### config.mk
export PLATFORM = ihp-sg13g2
export DESIGN_NAME = bus_sequencer
export DESIGN_NICKNAME = d
export VERILOG_FILES = /design/src/rtl/bus_sequencer.sv
export SDC_FILE = /design/constraint.sdc
export NUM_CORES = 1
export LEC_CHECK = 0
export BUFFER_PORTS_ARGS = -buffer_cell sg13g2_buf_2
export CORE_MARGIN = 20
export CORE_UTILIZATION = 50
export CTS_CLUSTER_DIAMETER = 30
export DETAILED_ROUTE_END_ITERATION = 10
export PLACE_DENSITY = 0.81
export SETUP_SLACK_MARGIN = 0.02
export SKIP_LAST_GASP = 1
export SLEW_MARGIN = 20
export SYNTH_ARGS = -nofsm -noshare
export SYNTH_HDL_FRONTEND = slang
export SYNTH_SLANG_ARGS = --single-unit
### constraint.sdc
create_clock -name PHI0 -period 1.95 [get_ports PHI0]
set_input_delay 0.195 -clock PHI0 [delete_from_list [all_inputs] [get_ports PHI0]]
set_output_delay 0.195 -clock PHI0 [all_outputs]
set_load 0.03 [all_outputs]
### src/rtl/bus_sequencer.sv
// Bus sequencer: arbitrates CPU and NCH DMA channels onto one external bus
// with ADDR/WAIT/DATA phases, round-robin DMA grant and optional CPU fairness.
// Ports: PHI0 clock, n_RES async active-low reset; cpu_* and dma_* requests
// (dma packed, channel 0 in LSBs); wait_cfg wait states; ext_rdy/ext_rdata
// from the bus; ab/rw/db_out/db_oe bus drive; rdata last read; cpu_ack and
// dma_done completion pulses; n_ready CPU stall; busy when not idle.
// Macro BUS_SEQ_FAIR_EN: after a DMA access completes with cpu_req high, the
// next grant goes to the CPU.
module bus_sequencer #(
  parameter int AW  = 16,
  parameter int DW  = 8,
  parameter int NCH = 2,
  parameter int WSW = 3
) (
  input  logic              PHI0,
  input  logic              n_RES,
  input  logic              cpu_req,
  input  logic              cpu_rw,
  input  logic [AW-1:0]     cpu_addr,
  input  logic [DW-1:0]     cpu_wdata,
  input  logic [NCH-1:0]    dma_req,
  input  logic [NCH-1:0]    dma_rw,
  input  logic [NCH*AW-1:0] dma_addr,
  input  logic [NCH*DW-1:0] dma_wdata,
  input  logic [WSW-1:0]    wait_cfg,
  input  logic              ext_rdy,
  input  logic [DW-1:0]     ext_rdata,
  output logic [AW-1:0]     ab,
  output logic              rw,
  output logic [DW-1:0]     db_out,
  output logic              db_oe,
  output logic [DW-1:0]     rdata,
  output logic              cpu_ack,
  output logic [NCH-1:0]    dma_done,
  output logic              n_ready,
  output logic              busy
);

  localparam int CW = (NCH > 1) ? $clog2(NCH) : 1;

  typedef enum logic [1:0] {
    IDLE,
    ADDR,
    WAIT,
    DATA
  } state_t;

  state_t          state;
  state_t          state_nx;
  logic            own_cpu;
  logic [CW-1:0]   own_ch;
  logic [CW-1:0]   rr_ptr;
  logic [DW-1:0]   wd_q;
  logic [WSW-1:0]  cnt;

  logic            take;
  logic            fin;
  logic            grant;
  logic            gnt_cpu;
  logic [NCH-1:0]  rot;
  logic [CW-1:0]   sel;
  logic [CW:0]     sum;
  logic [CW-1:0]   gnt_ch;
  logic [CW-1:0]   ptr_nx;
  logic [AW-1:0]   d_addr;
  logic [DW-1:0]   d_wdata;
  logic            d_rw;
  logic [NCH-1:0]  done_vec;

  // Rotate requests so the search starts at rr_ptr, then map back.
  always_comb begin
    rot = NCH'({dma_req, dma_req} >> rr_ptr);
    sel = '0;
    for (int i = NCH - 1; i >= 0; i--) begin
      if (rot[i]) sel = CW'(i);
    end
    sum = {1'b0, rr_ptr} + {1'b0, sel};
    if (sum >= (CW + 1)'(NCH)) sum = sum - (CW + 1)'(NCH);
    gnt_ch = sum[CW-1:0];
    ptr_nx = (gnt_ch == CW'(NCH - 1)) ? '0 : gnt_ch + 1'b1;
  end

  always_comb begin
    d_addr   = '0;
    d_wdata  = '0;
    d_rw     = 1'b1;
    done_vec = '0;
    for (int i = 0; i < NCH; i++) begin
      if (gnt_ch == CW'(i)) begin
        d_addr  = dma_addr[i*AW +: AW];
        d_wdata = dma_wdata[i*DW +: DW];
        d_rw    = dma_rw[i];
      end
      done_vec[i] = fin && !own_cpu && (own_ch == CW'(i));
    end
  end

  always_comb begin
    state_nx = state;
    take     = cpu_req || (|dma_req);
    fin      = (state == DATA) && ext_rdy;
    grant    = take && ((state == IDLE) || fin);
`ifdef BUS_SEQ_FAIR_EN
    gnt_cpu  = !(|dma_req) || (fin && !own_cpu && cpu_req);
`else
    gnt_cpu  = !(|dma_req);
`endif
    unique case (state)
      IDLE: if (take) state_nx = ADDR;
      ADDR: state_nx = (cnt != '0) ? WAIT : DATA;
      WAIT: if (cnt == WSW'(1)) state_nx = DATA;
      DATA: if (ext_rdy) state_nx = take ? ADDR : IDLE;
      default: state_nx = IDLE;
    endcase
  end

  always_ff @(posedge PHI0 or negedge n_RES) begin
    if (!n_RES) begin
      state    <= IDLE;
      rr_ptr   <= '0;
      own_cpu  <= 1'b0;
      own_ch   <= '0;
      ab       <= '0;
      rw       <= 1'b1;
      wd_q     <= '0;
      cnt      <= '0;
      rdata    <= '0;
      cpu_ack  <= 1'b0;
      dma_done <= '0;
    end else begin
      state    <= state_nx;
      cpu_ack  <= fin && own_cpu;
      dma_done <= done_vec;
      if (fin && rw) rdata <= ext_rdata;
      if (state == WAIT) cnt <= cnt - 1'b1;
      if (grant) begin
        own_cpu <= gnt_cpu;
        cnt     <= wait_cfg;
        if (gnt_cpu) begin
          ab   <= cpu_addr;
          rw   <= cpu_rw;
          wd_q <= cpu_wdata;
        end else begin
          ab     <= d_addr;
          rw     <= d_rw;
          wd_q   <= d_wdata;
          own_ch <= gnt_ch;
          rr_ptr <= ptr_nx;
        end
      end
    end
  end

  assign busy    = (state != IDLE);
  assign db_oe   = busy && !rw;
  assign db_out  = db_oe ? wd_q : '0;
  assign n_ready = ~(cpu_req & ~cpu_ack);

endmodule

# --- Word-level counts from Yosys, hierarchy flattened ---
# Index checks and enable logic that the tools add are counted.
# Widths: inputs -> output; s select.
totals:
  romBits: 0
  reg_bits: 44
  ram_bits: 0
  latchBits: 0
  inputBits: 92
  mem_count: 0
  word_cells: 67
classes:
  n_addsub: 4
  n_mul: 0
  n_reduce_logical: 20
  bitwise: 4
  magnitude_cmp: 1
  div: 0
  n_shift: 1
  n_eq_ne: 7
  mux: 19
op_table:
  columns: ["op", "n"]
  rows:
  - ["$mux 16", 2]
  - ["$mux 8", 3]
  - ["$logic_and 1x1->1", 8]
  - ["$mux 1", 8]
  - ["$pmux 2 s4", 1]
  - ["$mux 2", 3]
  - ["$mux 3", 2]
  - ["$ne 2x2->1 const B", 3]
  - ["$eq 2x2->1 const B", 2]
  - ["$reduce_bool 2->1", 2]
  - ["$shr 4x1->2", 1]
  - ["$eq 3x1->1 const B", 1]
  - ["$logic_not 1->1", 3]
  - ["$not 1->1", 3]
  - ["$reduce_and 3->1", 1]
  - ["$reduce_bool 3->1", 1]
  - ["$sub 3x1->3 const B", 1]
  - ["$add 1x1->2", 1]
  - ["$eq 2x1->1 const B", 1]
  - ["$ge 2x2->1 const B", 1]
  - ["$logic_not 2->1", 1]
  - ["$logic_or 1x1->1", 2]
  - ["$reduce_and 2->1", 1]
  - ["$reduce_or 2->1", 1]
  - ["other kinds (3)", 3]

# --- Depth between registers and ports, before layout ---
# Gate-level depths: netlist (run 1).
logic_depth:
  word_depth: 8
  ltp_mapped: 7
  ltp_nobuf: 5

# --- Worst setup path before layout (run 1) ---
# OpenSTA, ideal clock, no wires.
synth_path:
  kind: "register to output"
  start: "reg state[1]"
  end: "out db_out[0]"
  n_path_buf: 2
  required_ns: 1.755
  setup_slack_ns: 0.813
  t_arrival_ns: 0.942
  stages_incl_launch_ff: 6
  path_cell_list: "dfrbpq_1 or2_1 buf_2 and2_1 buf_1 and2_1"
synth_between:
  elab_chain_cells: 3
synth_lines:
  columns: ["item", "line_no", "source"]
  rows:
  - ["from (decl)", "48", "state_t state;"]
  - ["from (signal assigned)", "131", "state <= state_nx;"]
  - ["$reduce_bool 2->1", "154", "assign busy = (state != IDLE);"]
  - ["named net busy", "36", "output logic busy"]
  - ["$logic_and 1x1->1", "155", "assign db_oe = busy && !rw;"]
  - ["named net db_oe", "31", "output logic db_oe,"]
  - ["$mux 8", "156", "assign db_out = db_oe ? wd_q : '0;"]
  - ["to (decl)", "30", "output logic [DW-1:0] db_out,"]
# The timed path passes the listed nets, and every way through them passes these cells.

# --- Worst setup path in the final report (run 1) ---
layout_path:
  start: "reg state[1]"
  end: "out db_out[6]"
layout_between:
  elab_chain_cells: 3
layout_lines:
  columns: ["item", "line_no"]
  rows:
  - ["$reduce_bool 2->1", "154"]
  - ["$logic_and 1x1->1", "155"]
  - ["$mux 8", "156"]
# Every way passes these cells.

==> results.md, run 1 <==
* Run status: finished, final reports clean
* Clock insertion delay at the later pin of the skew report at 230 ps
* Setup TNS at 0 ps
* Row count at 24
* Area of the mapped netlist at 4700 um^2
* Metal3 Track Usage GR at 14.5%
* Part of the Yosys area used for sequential elements at 45.9%
* Placed standard-cell area at 5820 um^2
* Top-count cell post-synth: sg13g2_nand2_1
* Setup Viol. Count Final at 0
* Number of max-slew violations in the final report at 0
* Share of Yosys cell area claimed by the top area cell type at 45.9%
* Final hold vios at 0
* Slowest stage delay, CP at 250 ps
* Footprint of the multi-input gates at 2150 um^2
* Combinational power share at 37.9%
* Setup slack, reg-to-reg at 650 ps
* Maximum vdd ir drop at 0.00681 V
* Via total after detailed routing at 2,483
* Design internal power at 2.59 mW
* Maximum number of pins on one net before global-route repair at 9
* Net switching power figure at 1.20 mW
* Via count of the first global-routing pass at 2,653
* Iter 0 DRT Violations at 85
* Worst hold stages at 3
* Aggregate global-route resource usage at 8.42%
* Cell Count, Final, Fillers Out at 446
* Sinks on the clock net at 44
* Total core area at 8750 um^2
* Design Area, Final at 5970 um^2
* Overall power at 3.79 mW
* Final routed wirelength across all metal layers at 11,500 um
* Layout Nets at 536
* Placed Instances at 433
* Cell taking the most area after synthesis: sg13g2_dfrbpq_1
* Final Critical Period at 1350 ps
* IO buf count at 130
* Share of cells above drive strength 1 at 32.1%
* Dominant register cell in the synthesized netlist: sg13g2_dfrbpq_1
* Initial core utilization at 53.7%
* Floorplan die area at 18,800 um^2
* Pwr dens at 634 nW/um^2
* Most numerous cell on the critical path: sg13g2_and2_1
* Number of max-fanout violations in the final report at 0
* Worst reg2reg path depth at 6
* Most instantiated cells after synthesis: sg13g2_nand2_1 (47), sg13g2_dfrbpq_1 (44), sg13g2_o21ai_1 (33), sg13g2_nor2_1 (26), sg13g2_a221oi_1 (25)
* Global routing Metal4 resource utilization at 0%
* Clock share of power at 9.8%
* Post-detail-place hpwl at 9750 um
* Class of the tightest hold or removal check: input port to flop
* Synth warn at 1
* Leading post-synthesis cells by cell area: sg13g2_dfrbpq_1 (46%), sg13g2_a221oi_1 (7.7%), sg13g2_nand2_1 (7.3%), sg13g2_mux2_1 (6.9%), sg13g2_o21ai_1 (6.4%)
* Longest Clk Path Bufs at 2
* Net count after synthesis at 385
* CTS buffer count at 9
* Worst Path Max Fanout at 8
* Top-level port count at 131
* Library cells used by synthesis at 28
* Worst EP required at 1750 ps
* GR Layer Usage Metal2 at 19.8%
* Synthesized area per cell at 16.0 um^2
* Number of antenna violations at the first check in global routing at 0
* WL per Instance at 25.9 um
* Skew final at 2.77 ps
* Final Util at 68.2%
* Critical Path Sink Type: primary output
* Number of antenna cells inserted at 0
* # DRC at 0
* Post-CTS Repair Setup Buffers at 0
* Placer Congestion at 0.621
* Sequential Area at 2160 um^2
* Worst relative slew slack at 88.9%
* Number of instances in the synthesized netlist at 293
* First-pass GRT wire length at 17,700 um
* Die Span Y at 137 um
* Max Clk Rate at 0.738 GHz
* Max stage delay cell, worst path: sg13g2_dfrbpq_1
* Cells traversed along the worst timing path: or2_1, and2_1, buf_1, and2_1, buf_2
* Width of the chip at 137 um
* Clock tree root buffer cell: sg13g2_buf_4
* CP top delay family: simple AND/OR/NAND/NOR gates
* Switching Share at 31.7%
* Number of tap cells inserted at 0
* Number of violations of the max-capacitance limit at 0
* Routed vias/inst at 5.57
* Fill count at 447
* CTS tree: built
* Flop pwr share at 52.2%
* Antenna Violating Nets Remaining at 0
* Total number of H-tree levels at 3
* Setup repair after global routing missed its margin: no
* Critical path buffers and inverters at 2
* Endpoint arrival time on the critical path at 1160 ps
* Number of synthesized register bits at 44
* GRT busiest layer: Metal2
* Critical path start-end classification: flop to primary output
* Slew @ Worst Pin at 279 ps
* Total of cells resized after clock tree synthesis at 0
* Clock input transition at the sequential cells of the worst setup and hold paths at 40 ps
* Startpoint type of the worst setup path: flop
* Fin crit share at 69.4%
* Remaining Overflow, GRT at 0
* Synthesis-to-finish area growth at 27.0%
* 1st-pass router iterations at 4
* Quantity of hold-fixing buffers added after cts at 0
* Logic depth of the worst path, buffers included at 5
* Cell leakage power at 210 nW
## final cells by class
cell class	count	area share (%)
clock buffer	9	2.19
sequential	44	36.1
multi-input combinational	210	36.1
inverter	16	1.49
timing repair buffer	163	23.8
clock inverter	4	0.365
## logic make-up (layout without fill, tap and decap cells)
kind of cell	after synthesis	after routing	share of synthesized area, %
AO/OA/AOI/OAI	66	66	15.9
XOR/XNOR	2	2	0.618
buffers and inverters	39	192	8.34
flip-flops	44	44	45.9
multiplexers	18	18	6.95
AND/OR/NAND/NOR	124	124	22.3
## tightest hold or removal path, stage by stage
cell	delay, ps
sg13g2_buf_2	60
sg13g2_nand2_1	40
sg13g2_o21ai_1	40
## layout by cell type (no fill, tap or decap), types with 4 or more instances in the layout
master and count:
sg13g2_buf_2 130, sg13g2_nand2_1 47, sg13g2_dfrbpq_1 44, sg13g2_o21ai_1 33
sg13g2_buf_1 33, sg13g2_nor2_1 26, sg13g2_a221oi_1 25, sg13g2_inv_1 19
sg13g2_mux2_1 18, sg13g2_nand2b_1 14, sg13g2_nand3b_1 13, sg13g2_and2_1 10
sg13g2_buf_4 9, sg13g2_nor3_1 6, sg13g2_a21oi_1 4
## flip-flops by register name, summed over array words and instances (netlist names)
register  count
dma_done      2
rr_ptr        1
ab           16
own_ch        1
rw            1
wd_q          8
rdata         8
own_cpu       1
cnt           3
cpu_ack       1
state         2
## final timing paths
kind / start / to
worst min register to register: own_ch$_DFFE_PN0P_ / dma_done[0]$_DFF_PN0_
min in group asynchronous: n_RES / cpu_ack$_DFF_PN0_
worst min-delay path: wait_cfg[2] / cnt[2]$_DFFE_PN0P_
worst max register to register: state[1]$_DFFE_PN0P_ / ab[13]$_DFFE_PN0P_
worst max-delay path: state[1]$_DFFE_PN0P_ / db_out[6]
max in group asynchronous: n_RES / ab[13]$_DFFE_PN0P_
## power groups by stage
stage          clock network, mW  logic, mW  registers [mW]
4_1_cts                    0.380       1.46            1.98
5_1_grt                    0.414       1.57            2.01
3_3_place_gp                   0       1.43            1.98
2_1_floorplan                  0      0.801            2.19
3_5_place_dp                   0       1.46            1.99
6_report                   0.373       1.44            1.98
## stage by stage
| stage | worst slack, ps | hold WS (ps) |
|---|---|---|
| CTS | 573 | 125 |
| detailed placement | 611 | 241 |
| global route | 506 | 126 |
| finish | 596 | 129 |
| floorplan | 813 | 235 |
| global placement | 660 | 242 |
## per-layer routing
layer / part of all wire, % / wire, um / vias to the layer above
Metal1: - / - / 1347
Metal2: 49 / 5700 / 1105
Metal3: 50 / 5710 / 31
Metal4: 1.0 / 117 / 0
Metal5: 0 / 0 / -
(Power assumes the default switching activity.)
==> run 2, diff against run 1 <==
CORE_UTILIZATION = 49   (was 50)
PLACE_DENSITY = 0.79   (was 0.81)
clock period = 1.37 ns   (was 1.95 ns; I/O delays follow)
==> run 2 against run 1 <==
Net effect:
- non-clock buffer count up 8
- sequential share of layout area shrank 0.55 points
- critical endpoint is now db_out[4]
- cell count up 1.8%
- clock-buffer cell count did not move
==> results.md, run 2 (synthesis results as in run 1) <==
* Logic depth of the worst path, buffers included at 5
* Critical path buffers and inverters at 2
* Clock input transition at the sequential cells of the worst setup and hold paths at 50 ps
* Cell Count, Final, Fillers Out at 454
* Routed vias/inst at 5.54
* Worst reg2reg path endpoint: wd_q[5]$_DFFE_PN0P_
* Slowest stage delay, CP at 250 ps
* Post-detail-place hpwl at 9820 um
* Cell leakage power at 230 nW
* Pwr dens at 894 nW/um^2
* Row count at 25
* CTS buffer count at 9
* 1st-pass router iterations at 4
* # DRC at 0
* Clock insertion delay at the later pin of the skew report at 230 ps
* Aggregate global-route resource usage at 8.35%
* Final routed wirelength across all metal layers at 11,600 um
* Flip-flop count of the largest register, all copies and words added at 16
* Remaining Overflow, GRT at 0
* Flop pwr share at 52.0%
* Global routing Metal4 resource utilization at 0.293%
* Largest Register: ab
* Registers with the highest flip-flop counts: ab: 16 flops, rdata: 8 flops, wd_q: 8 flops
* Worst reg2reg path depth at 5
* Floorplan die area at 19,000 um^2
* Class of the tightest hold or removal check: input port to flop
* Skew final at 7.77 ps
* Run status: finished, final reports clean
* Number of tap cells inserted at 0
* Synthesis-to-finish area growth at 28.9%
* Antenna Violating Nets Remaining at 0
* Setup Viol. Count Final at 0
* Fin crit share at 90.4%
* Critical path start-end classification: flop to primary output
* Die Span Y at 138 um
* Initial core utilization at 51.1%
* Max Clk Rate at 0.808 GHz
* Final Util at 65.8%
* Via total after detailed routing at 2,516
* Width of the chip at 138 um
* Switching Share at 31.7%
* Worst-case setup margin in the final layout at 132 ps
* IO buf count at 130
* Worst hold stages at 3
* Worst EP required at 1230 ps
* Most common cell after layout, fill and taps aside: sg13g2_buf_2
* Most frequent cells in the layout: sg13g2_buf_2 (135), sg13g2_nand2_1 (47), sg13g2_dfrbpq_1 (44)
* Final Critical Period at 1240 ps
* Iter 0 DRT Violations at 138
* Endpoint arrival time on the critical path at 1100 ps
* Combinational power share at 38.2%
* CP endpoint: db_out[4]
* Clock share of power at 9.8%
* Setup Slack @ Placement at 245 ps
* Fill count at 499
* Design Area, Final at 6060 um^2
* Quantity of hold-fixing buffers added after cts at 0
* Maximum number of pins on one net before global-route repair at 9
* Worst relative slew slack at 90.6%
* WL per Instance at 25.6 um
* CTS tree: built
* Critical Path Sink Type: primary output
* Total of cells resized after clock tree synthesis at 0
* CP top delay family: simple AND/OR/NAND/NOR gates
* Sinks on the clock net at 44
* Placed standard-cell area at 5910 um^2
* Placer Congestion at 0.611
* Worst Path Max Fanout at 8
* Worst Min Path Start: wait_cfg[0]
* Number of max-slew violations in the final report at 0
* Via count of the first global-routing pass at 2,652
* Design internal power at 3.70 mW
* Setup repair after global routing missed its margin: no
* Setup crit start: state[1]$_DFFE_PN0P_
* Setup TNS at 0 ps
* Total core area at 9210 um^2
* Layout Nets at 544
* Number of violations of the max-capacitance limit at 0
* Share of cells above drive strength 1 at 33.3%
* Metal3 Track Usage GR at 13.9%
* Max stage delay cell, worst path: sg13g2_dfrbpq_1
* Net switching power figure at 1.72 mW
* Startpoint type of the worst setup path: flop
* Clock tree root buffer cell: sg13g2_buf_4
* Cells traversed along the worst timing path: or2_2, and2_1, buf_2, and2_1, buf_2
* Setup slack, reg-to-reg at 230 ps
* Top-level port count at 131
* Slew @ Worst Pin at 235 ps
* Longest Clk Path Bufs at 2
* Reg-to-reg startpoint: rr_ptr$_DFFE_PN0P_
* First-pass GRT wire length at 17,700 um
* Total number of H-tree levels at 3
* Post-CTS Repair Setup Buffers at 0
* Number of max-fanout violations in the final report at 0
* Number of antenna violations at the first check in global routing at 0
* Number of antenna cells inserted at 0
* GRT busiest layer: Metal2
* Final hold vios at 0
* Placed Instances at 441
* Maximum vdd ir drop at 0.00890 V
* GR Layer Usage Metal2 at 19.9%
-- run 2: cell count changes in the layout (fill, tap and decap cells not counted) --
cell,delta
sg13g2_buf_1,+1
sg13g2_buf_2,+5
sg13g2_buf_4,+1
sg13g2_buf_8,+1
sg13g2_or2_1,-1
sg13g2_or2_2,+1
-- run 2: layout make-up --
cell class	instances	area [um^2]	share of cell area, %
Timing Repair Buffer	171	1510	24.9
Multi-Input combinational cell	210	2160	35.6
Clock buffer	9	131	2.16
Clock inverter	4	21.8	0.359
Inverter	16	88.9	1.47
Sequential cell	44	2160	35.6
-- run 2: worst min path at each step --
stage,to,slack [ps]
after floorplan,ab[0]$_DFFE_PN0P_,230
after global placement,dma_done[0]$_DFF_PN0_,240
after detailed placement,dma_done[0]$_DFF_PN0_,250
after CTS,cnt[0]$_DFFE_PN0P_,70
after global routing,cnt[0]$_DFFE_PN0P_,70
final,cnt[0]$_DFFE_PN0P_,70
-- run 2: metal layers --
metal	vias up	wire length [um]	part of all wire, %
Metal1	1371	-	-
Metal2	1093	5890	51
Metal3	52	5430	47
Metal4	0	290	2.5
Metal5	-	0	0
-- run 2: power groups by stage --
stage	combinational (mW)	sequential [mW]	clock [mW]
2_1_floorplan	1.14	3.12	0
3_3_place_gp	2.04	2.82	0
6_report	2.07	2.82	0.532
3_5_place_dp	2.09	2.84	0
4_1_cts	2.09	2.82	0.545
5_1_grt	2.24	2.87	0.590
-- run 2: metrics by stage --
| stage | total power, mW | hold WS, ps |
|---|---|---|
| final | 5.42 | 73.4 |
| after global routing | 5.70 | 65.1 |
| after CTS | 5.46 | 68.1 |
| after detailed placement | 4.93 | 250 |
| after global placement | 4.86 | 241 |
| after floorplan | 4.26 | 233 |
-- run 2: worst min-delay path, stage by stage --
cell            delay, ps
sg13g2_buf_2           60
sg13g2_nand2_1         30
sg13g2_o21ai_1         40
==> run 3, diff against run 2 <==
CAP_MARGIN = 20   (was default)
CORE_UTILIZATION = 45   (was 49)
PLACE_DENSITY = 0.73   (was 0.79)
==> run 3 against run 2 <==
Net effect:
- power is 0.20% lower
- die area rose by 6.3%
- setup slack improved by 17 ps
- global-route usage down 0.58 points
- non-clock buffer count down 2
- first-iteration DRC count is 25% lower
- maximum frequency up 1.4%
- clock skew is 2.2 ps lower
- register-to-register slack improved by 20 ps
- flip-flop and latch count is the same
- wire length is 0.28% higher
- via count is 2.4% lower
==> results.md, run 3 (synthesis results as in run 1) <==
* Number of tap cells inserted at 0
* Critical path start-end classification: flop to primary output
* Max Clk Rate at 0.819 GHz
* Setup Viol. Count Final at 0
* Startpoint type of the worst setup path: flop
* WL per Instance at 25.8 um
* Registers with the highest flip-flop counts: ab: 16 flops, rdata: 8 flops, wd_q: 8 flops
* Max stage delay cell, worst path: sg13g2_dfrbpq_1
* IO buf count at 130
* Slowest stage delay, CP at 240 ps
* Setup repair after global routing missed its margin: no
* 1st-pass router iterations at 5
* Placed Instances at 437
* Run status: finished, final reports clean
* Final routed wirelength across all metal layers at 11,600 um
* Worst relative slew slack at 91.1%
* Share of cells above drive strength 1 at 32.3%
* Slew @ Worst Pin at 222 ps
* Fin crit share at 89.1%
* Class of the tightest hold or removal check: input port to flop
* Via count of the first global-routing pass at 2,660
* CTS buffer count at 9
* Worst EP required at 1230 ps
* Number of violations of the max-capacitance limit at 0
* Number of antenna violations at the first check in global routing at 0
* Most common cell after layout, fill and taps aside: sg13g2_buf_2
* Top-level port count at 131
* Critical path buffers and inverters at 2
* Layout Nets at 542
* Remaining Overflow, GRT at 0
* Critical Path Sink Type: primary output
* Row count at 26
* Width of the chip at 142 um
* Most frequent cells in the layout: sg13g2_buf_2 (132), sg13g2_nand2_1 (47), sg13g2_dfrbpq_1 (44)
* Clock insertion delay at the later pin of the skew report at 220 ps
* Clock tree root buffer cell: sg13g2_buf_4
* Sum of routed wire segments on Metal2 at 5780 um
* Routed vias/inst at 5.43
* Floorplan die area at 20,200 um^2
* Aggregate global-route resource usage at 7.77%
* Cells traversed along the worst timing path: or2_1, and2_1, buf_2, and2_1, buf_2
* CTS tree: built
* Cell leakage power at 280 nW
* Via total after detailed routing at 2,455
* Final Critical Period at 1220 ps
* Metal4 WL at 169 um
* Antenna Violating Nets Remaining at 0
* Largest Register: ab
* Maximum vdd ir drop at 0.0116 V
* Endpoint arrival time on the critical path at 1080 ps
* Die Span Y at 142 um
* Clock input transition at the sequential cells of the worst setup and hold paths at 50 ps
* Skew final at 5.61 ps
* Metal3 Routed Length at 5670 um
* Iter 0 DRT Violations at 104
* Post-detail-place hpwl at 9910 um
* Flip-flop count of the largest register, all copies and words added at 16
* # DRC at 0
* Number of antenna cells inserted at 0
* Maximum number of pins on one net before global-route repair at 9
* First-pass GRT wire length at 17,200 um
* Longest Clk Path Bufs at 2
* Initial core utilization at 47.0%
* Placer Congestion at 0.605
* Worst Path Max Fanout at 7
* Sinks on the clock net at 44
* Synthesis-to-finish area growth at 28.1%
* Final hold vios at 0
* Number of max-fanout violations in the final report at 0
* Pwr dens at 898 nW/um^2
* Number of max-slew violations in the final report at 0
* CP top delay family: simple AND/OR/NAND/NOR gates
* Total core area at 10,000 um^2
* Cell Count, Final, Fillers Out at 452
* Setup TNS at 0 ps
* Total number of H-tree levels at 3
* Quantity of hold-fixing buffers added after cts at 0
run 3: layout make-up:
| type | instances | area (um^2) |
|---|---|---|
| clock inverter | 4 | 21.8 |
| fill | 565 | 3980 |
| multi-input combinational | 210 | 2150 |
| inverter | 16 | 88.9 |
| timing repair buffer | 169 | 1470 |
| clock buffer | 9 | 131 |
| sequential | 44 | 2160 |
run 3: routing by layer:
metal	vias to the layer above	share of wire, %	global-route usage (%)
Metal3	31	49	13.7
Metal4	3	1.5	0
Metal2	1056	50	17.8
Metal1	1365	-	-
Metal5	-	0.24	0
run 3: repair_timing:
action | in CTS | in global routing
setup buffers | 0 | 2
setup endpoints to repair | 0 | 5
hold endpoints to repair | 0 | 0
gates resized for setup | 0 | 1
run 3: worst paths after layout:
kind / start / end / slack [ps] / cells after the start
worst max-delay path: state[1]$_DFFE_PN0P_ / db_out[7] / 150 / 5
worst min-delay path: wait_cfg[2] / cnt[2]$_DFFE_PN0P_ / 80 / 3
worst max register to register: state[1]$_DFFE_PN0P_ / rw$_DFFE_PN1P_ / 250 / 5
worst min register to register: own_ch$_DFFE_PN0P_ / dma_done[0]$_DFF_PN0_ / 280 / 1
max in group asynchronous: n_RES / ab[9]$_DFFE_PN0P_ / 850 / 3
min in group asynchronous: n_RES / ab[3]$_DFFE_PN0P_ / 150 / 1
run 3: power by group:
group	internal, mW	switching, mW
logic	0.867	1.20
clock network	0.250	0.281
registers	2.58	0.221
total	3.70	1.71
run 3: tightest hold or removal path: stages:
cell and delay [ps]:
sg13g2_buf_2 60, sg13g2_nand2_1 30, sg13g2_o21ai_1 40
run 3: through the flow:
step	setup WS, ps	utilization, %	total power, mW	hold slack (ps)	instance area (um^2)
after detailed placement	272	58.5	4.92	256	5860
after floorplan	291	-	4.26	233	4700
after CTS	75.9	60.1	5.45	63.6	6010
final	149	60.2	5.41	75.4	6020
after global routing	42.2	60.2	5.73	57.6	6020
after global placement	302	58.5	4.88	248	5860
